===== config.mk =====
export PLATFORM = asap7
export DESIGN_NAME = regfile_sb
export DESIGN_NICKNAME = d
export VERILOG_FILES = /design/src/rtl/regfile_pkg.sv /design/src/rtl/regfile_scoreboard.sv /design/src/rtl/regfile_sb.sv
export SDC_FILE = /design/constraint.sdc
export NUM_CORES = 2
export LEC_CHECK = 0
export BUFFER_PORTS_ARGS = -buffer_cell BUFx4_ASAP7_75t_R
export CAP_MARGIN = 15
export CORE_MARGIN = 1
export CORE_UTILIZATION = 50
export CORNER = BC
export CTS_CLUSTER_DIAMETER = 5
export DETAILED_ROUTE_END_ITERATION = 16
export MAX_ROUTING_LAYER = M5
export PLACE_DENSITY = 0.68
export SLEW_MARGIN = 25
export SYNTH_ARGS = -nofsm -noshare
export SYNTH_HDL_FRONTEND = slang
export SYNTH_HIERARCHICAL = 1
export SYNTH_MINIMUM_KEEP_SIZE = 0
export SYNTH_SLANG_ARGS = --single-unit

===== constraint.sdc =====
# times in ps, capacitances in fF
create_clock -name clock -period 4210 [get_ports clock]
set_clock_uncertainty 20 [all_clocks]
set_input_delay 0 -clock clock [delete_from_list [all_inputs] [get_ports clock]]
set_output_delay 0 -clock clock [all_outputs]
set_load 1 [all_outputs]

===== src/rtl/regfile_pkg.sv =====
// rtl/regfile_pkg.sv - shared defaults for the scoreboarded register file
//
// Purpose: default geometry for regfile_sb and the fixed write-port count.
// Ports: none (package).
package regfile_pkg;

    localparam int XLEN_DEFAULT  = 32;
    localparam int NREGS_DEFAULT = 32;
    localparam int NREAD_DEFAULT = 2;

    // Port 0 is the early/ALU port, port 1 the late/load port.
    localparam int NWR_PORTS = 2;

endpackage


===== src/rtl/regfile_scoreboard.sv =====
// rtl/regfile_scoreboard.sv - per-register busy bits for outstanding producers
//
// Purpose: tracks which registers have an issued but not yet written producer.
// Ports:
//   clock, reset             rising-edge clock, asynchronous active-high reset
//   wr_enable, wr_address    write strobes and destinations (clear busy)
//   issue_valid, issue_rd    issued instruction destination (sets busy)
//   busy                     one bit per register, bit 0 always 0
module regfile_scoreboard
    import regfile_pkg::*;
#(
    parameter int NREGS = NREGS_DEFAULT,
    parameter int AW    = $clog2(NREGS)
) (
    input  logic                    clock,
    input  logic                    reset,
    input  logic [NWR_PORTS-1:0]    wr_enable,
    input  logic [NWR_PORTS*AW-1:0] wr_address,
    input  logic                    issue_valid,
    input  logic [AW-1:0]           issue_rd,
    output logic [NREGS-1:0]        busy
);

    logic [NREGS-1:0] busy_next;

    // Clears are applied first and the set last, so a new producer issued in
    // the same cycle as the old producer's writeback keeps the register busy.
    always_comb begin
        busy_next = busy;
        for (int p = 0; p < NWR_PORTS; p++) begin
            if (wr_enable[p] && (wr_address[p*AW +: AW] != '0)) begin
                busy_next[wr_address[p*AW +: AW]] = 1'b0;
            end
        end
        if (issue_valid && (issue_rd != '0)) begin
            busy_next[issue_rd] = 1'b1;
        end
        busy_next[0] = 1'b0;
    end

    always_ff @(posedge clock or posedge reset) begin
        if (reset) begin
            busy <= '0;
        end else begin
            busy <= busy_next;
        end
    end

endmodule


===== src/rtl/regfile_sb.sv =====
// rtl/regfile_sb.sv - two-write, NREAD-read register file with busy scoreboard
//
// Purpose: architectural register file (x0 hardwired to zero) with optional
// same-cycle write forwarding and per-register producer tracking.
// Ports:
//   clock, reset              rising-edge clock, asynchronous active-high reset
//   wr_enable/address/data    two write ports, port 1 wins on collisions
//   rd_address, rd_data       NREAD combinational read ports
//   rd_busy                   source register still has an outstanding producer
//   issue_valid, issue_rd     destination of an instruction issued this cycle
module regfile_sb
    import regfile_pkg::*;
#(
    parameter int XLEN   = XLEN_DEFAULT,
    parameter int NREGS  = NREGS_DEFAULT,
    parameter int NREAD  = NREAD_DEFAULT,
    parameter int BYPASS = 1
) (
    input  logic                                 clock,
    input  logic                                 reset,
    input  logic [NWR_PORTS-1:0]                 wr_enable,
    input  logic [NWR_PORTS*$clog2(NREGS)-1:0]   wr_address,
    input  logic [NWR_PORTS*XLEN-1:0]            wr_data,
    input  logic [NREAD*$clog2(NREGS)-1:0]       rd_address,
    output logic [NREAD*XLEN-1:0]                rd_data,
    output logic [NREAD-1:0]                     rd_busy,
    input  logic                                 issue_valid,
    input  logic [$clog2(NREGS)-1:0]             issue_rd
);

    localparam int AW       = $clog2(NREGS);
    localparam bit FORWARD  = (BYPASS != 0);

    logic [XLEN-1:0]  regs [NREGS];
    logic [NREGS-1:0] busy;

    // Later ports overwrite earlier ones through NBA ordering, giving port 1
    // priority on a same-address collision. Register 0 is never written.
    always_ff @(posedge clock or posedge reset) begin
        if (reset) begin
            for (int i = 0; i < NREGS; i++) begin
                regs[i] <= '0;
            end
        end else begin
            for (int p = 0; p < NWR_PORTS; p++) begin
                if (wr_enable[p] && (wr_address[p*AW +: AW] != '0)) begin
                    regs[wr_address[p*AW +: AW]] <= wr_data[p*XLEN +: XLEN];
                end
            end
        end
    end

    regfile_scoreboard #(
        .NREGS (NREGS),
        .AW    (AW)
    ) u_scoreboard (
        .clock       (clock),
        .reset       (reset),
        .wr_enable   (wr_enable),
        .wr_address  (wr_address),
        .issue_valid (issue_valid),
        .issue_rd    (issue_rd),
        .busy        (busy)
    );

    for (genvar k = 0; k < NREAD; k++) begin : g_read
        logic [AW-1:0]   addr;
        logic            hit;
        logic [XLEN-1:0] fwd;

        assign addr = rd_address[k*AW +: AW];

        // Scan ports in ascending order so the highest-numbered matching
        // port is the one forwarded.
        always_comb begin
            hit = 1'b0;
            fwd = '0;
            for (int p = 0; p < NWR_PORTS; p++) begin
                if (FORWARD && wr_enable[p] && (wr_address[p*AW +: AW] == addr)) begin
                    hit = 1'b1;
                    fwd = wr_data[p*XLEN +: XLEN];
                end
            end
        end

        // Gating on reset keeps forwarded write data off the outputs while
        // the array itself is being cleared.
        always_comb begin
            if (reset || (addr == '0)) begin
                rd_data[k*XLEN +: XLEN] = '0;
                rd_busy[k]              = 1'b0;
            end else if (hit) begin
                rd_data[k*XLEN +: XLEN] = fwd;
                rd_busy[k]              = 1'b0;
            end else begin
                rd_data[k*XLEN +: XLEN] = regs[addr];
                rd_busy[k]              = busy[addr];
            end
        end
    end

endmodule

==> out/qor.yml <==
global_route:
  grt-ovfl-total: 0
  busiest_layer: "M2"
  use_m4_pct: 9.209
  grt_max_degree: 127
  use_m2_pct: 47.18
  grtUsagem3_pct: 43.70
  grt_util_all_layers_pct: 27.86
  grt_pass1_wl_mm: 63.12
  grt_pass1_vias: 88970
critical_path:
  cp-end-kind: "output port"
  worstPathRequired_ps: 4190
  crit_end: "rd_data[60]"
  reg2regPathDepth: 6
  crit_path_start: "rd_address[5]"
  rr_startpoint: "regs[935]$_DFF_PP0_"
  critPathLaunchType: "input pin"
  regToRegSetupSlack_ps: 4046
  cp_max_fo: 106
  r2r_end: "regs[935]$_DFF_PP0_"
  cp.arrival_ps: 523
  critPathKind: "input pin to output port"
floorplan:
  die_x_microns: 49.71
  core_sq_um: 2263
  row_count: 176
  start_util_pct: 50.28
  io_pins: 160
  die_y_microns: 49.71
  dieArea_sq_um: 2471
placed_design:
  gp_congestion: 0.7133
  placed_cell_area_sq_um: 1142
  placedCellCount: 9422
  dp_hpwl_mm: 24.07
  pre_cts_slack_ps: 3743
  portBuffers: 159
clock_tree:
  cts.path.max_buffers: 3
  clk_pin_slew_worst_paths_ps: 9
  cts_sinks: 1023
  cts_tree: "built"
  clock_latency_ps: 96
  cts_made_buffers: 172
  cts-root-buf: "BUFx16f"
  ctsHtreeMaxLevel: 4
  postCtsSetupBuffers: 0
sta:
  max_freq_mhz: 1841
  final_hold_viol_count: 0
  tightest_slew_ps: 269.3
  period_share_pct: 12.90
  rsz0062_at_grt: "no"
  fin_ws_ps: 3667
  max_slew_margin_pct: 15.84
  fin_crit_ps: 543.3
  report.final.slew_viol_count: 0
  setup_viol: 0
  tns_ps: 0
  holdWs_ps: 15.38
yosys:
  synth_area_per_cell_sq_um: 0.1297
  synthesis.area_sq_um: 1138
  synthFlopType: "DFFASRHQNx1"
  synthCells: 8775
  ys_seq_area_share_pct: 34.08
  synth_warnings: 33
  ys_types: 41
  synth-seq-cells: 1023
  async_reset_ff_share_pct: 100.0
hold_path:
  hold_class: "input pin to flop"
detailed_routing:
  via_per_inst: 10.37
  dr.pass1.iters: 7
  drt-initial-drc-count: 5732
  wire_per_inst_microns: 4.387
  wl_mm: 46.58
  vias: 110100
  remaining_drc_errors: 0
  drtAntennaViolNets: 0
finish:
  fillers: 11210
  fin_area_sq_um: 1310
  multi_input_area_sq_um: 637.9
  drive_above_1_share_pct: 35.50
  synthToLayoutAreaGrowth_pct: 15.12
  seqCellArea_sq_um: 387.8
  final_nets: 10120
  final_cell_mix: "DFFASRHQNx1 (1023), TIEHIx1 (1023), NAND2x1 (923)"
  antennaDiodeCount: 0
  final_cells: 10620
pwr:
  p_leak_nw: 708.2
  power.density_nw_per_um2: 1560
  peakVddDrop_v: 0.0008087
outcome:
  status: "finished clean"
flow_run:
  drv_cap: 0
==> stage by stage <==
stage	total power, W	util (%)
floorplan	0.001091	-
global placement	0.001114	50.42
detailed placement	0.001120	50.45
CTS	0.002021	57.58
global route	0.002074	57.88
finish	0.002043	57.88
==> metal layers <==
metal,wire [microns],up-vias
M1,-,33490
M2,12220,58630
M3,22030,15890
M4,10310,2063
M5,2014,0
M6,0,0
M7,0,-
==> sequential cells by signal, summed over array words and instances (netlist names) <==
| signal | count |
|---|---|
| regs | 992 |
| u_scoreboard/busy | 31 |
==> critical path: stages <==
cell	delay, ps
BUFx12	20
BUFx6f	34
BUFx16f	36
BUFx3	68
BUFx6f	41
BUFx16f	36
OA211x2	50
OR4x1	27
OA22x2	22
AO32x1	28
BUFx4	21
==> where the power goes <==
group          internal, W  leakage, nW  switching (W)
Combinational     0.000334          488       0.000250
Clock             0.000640         97.0       0.000231
Sequential        0.000481          123       0.000107
Total              0.00145          708       0.000588
==> Yosys cell counts, types with 3 or more instances <==
master | number | area share [%]
AND4x1 | 17 | 0.15
BUFx3 | 101 | 0.78
OR3x1 | 132 | 1.0
NOR2x1 | 919 | 7.1
OA33x2 | 4 | 0.051
OA21x2 | 866 | 7.8
AND3x1 | 201 | 1.5
NAND2x1 | 923 | 7.1
AO221x1 | 834 | 11
BUFx6f | 21 | 0.27
AND4x2 | 3 | 0.031
OR2x2 | 8 | 0.062
AND2x2 | 239 | 1.8
OA211x2 | 780 | 8.0
AOI22x1 | 68 | 0.87
INVx1 | 596 | 2.3
OR5x1 | 4 | 0.041
AO21x1 | 473 | 3.6
AO33x2 | 47 | 0.60
OA22x2 | 63 | 0.81
OAI21x1 | 19 | 0.19
OR4x1 | 139 | 1.2
INVx2 | 4 | 0.021
AO222x2 | 45 | 0.69
DFFASRHQNx1 | 1023 | 34
AOI21x1 | 21 | 0.22
BUFx2 | 984 | 6.3
AO32x1 | 126 | 1.3
AO22x1 | 65 | 0.75
BUFx4f | 20 | 0.21
XNOR2x2 | 16 | 0.23
==> final cells by class <==
cell class / count / share of cell area, %
clock buffer: 234 / 6.700
tie: 1024 / 3.419
inverter: 600 / 2.012
multi-input combinational: 6021 / 48.70
tap: 441 / 0.9817
clock inverter: 85 / 0.8793
timing repair buffer: 1188 / 7.703
sequential: 1023 / 29.60
==> worst min-delay path by stage <==
| stage | startpoint | end | slack, ps | depth (start not counted) |
|---|---|---|---|---|
| 6_report | wr_data[26] | regs[378]$_DFF_PP0_ | 15 | 8 |
| 5_1_grt | wr_data[45] | regs[717]$_DFF_PP0_ | 12 | 9 |
| 4_1_cts | wr_data[19] | regs[147]$_DFF_PP0_ | 0.03 | 8 |
| 3_5_place_dp | issue_rd[0] | u_scoreboard/busy[3]$_DFF_PP0_ | 4 | 2 |
| 3_3_place_gp | issue_rd[0] | u_scoreboard/busy[3]$_DFF_PP0_ | 4 | 2 |
| 2_1_floorplan | issue_rd[0] | u_scoreboard/busy[3]$_DFF_PP0_ | -18 | 1 |
==> cell families (layout without fill, tap and decap cells) <==
kind of cell / after synthesis / count (layout) / synth area share, %
AO/OA/AOI/OAI: 3413 / 3413 / 35.59
XOR/XNOR: 16 / 16 / 0.2255
buffers and inverters: 1728 / 2107 / 9.912
flip-flops: 1023 / 1023 / 34.08
other: 3 / 1024 / 0.01153
AND/OR/NAND/NOR: 2592 / 2592 / 20.18
==> timing repair <==
item                                    4_1_cts  5_1_grt
hold buffers                                853        0
endpoints found under the setup margin        0        0
gates resized for setup                       0        0
endpoints found under the hold margin      1450        0
No activity file was read; power rests on OpenSTA's default activity.
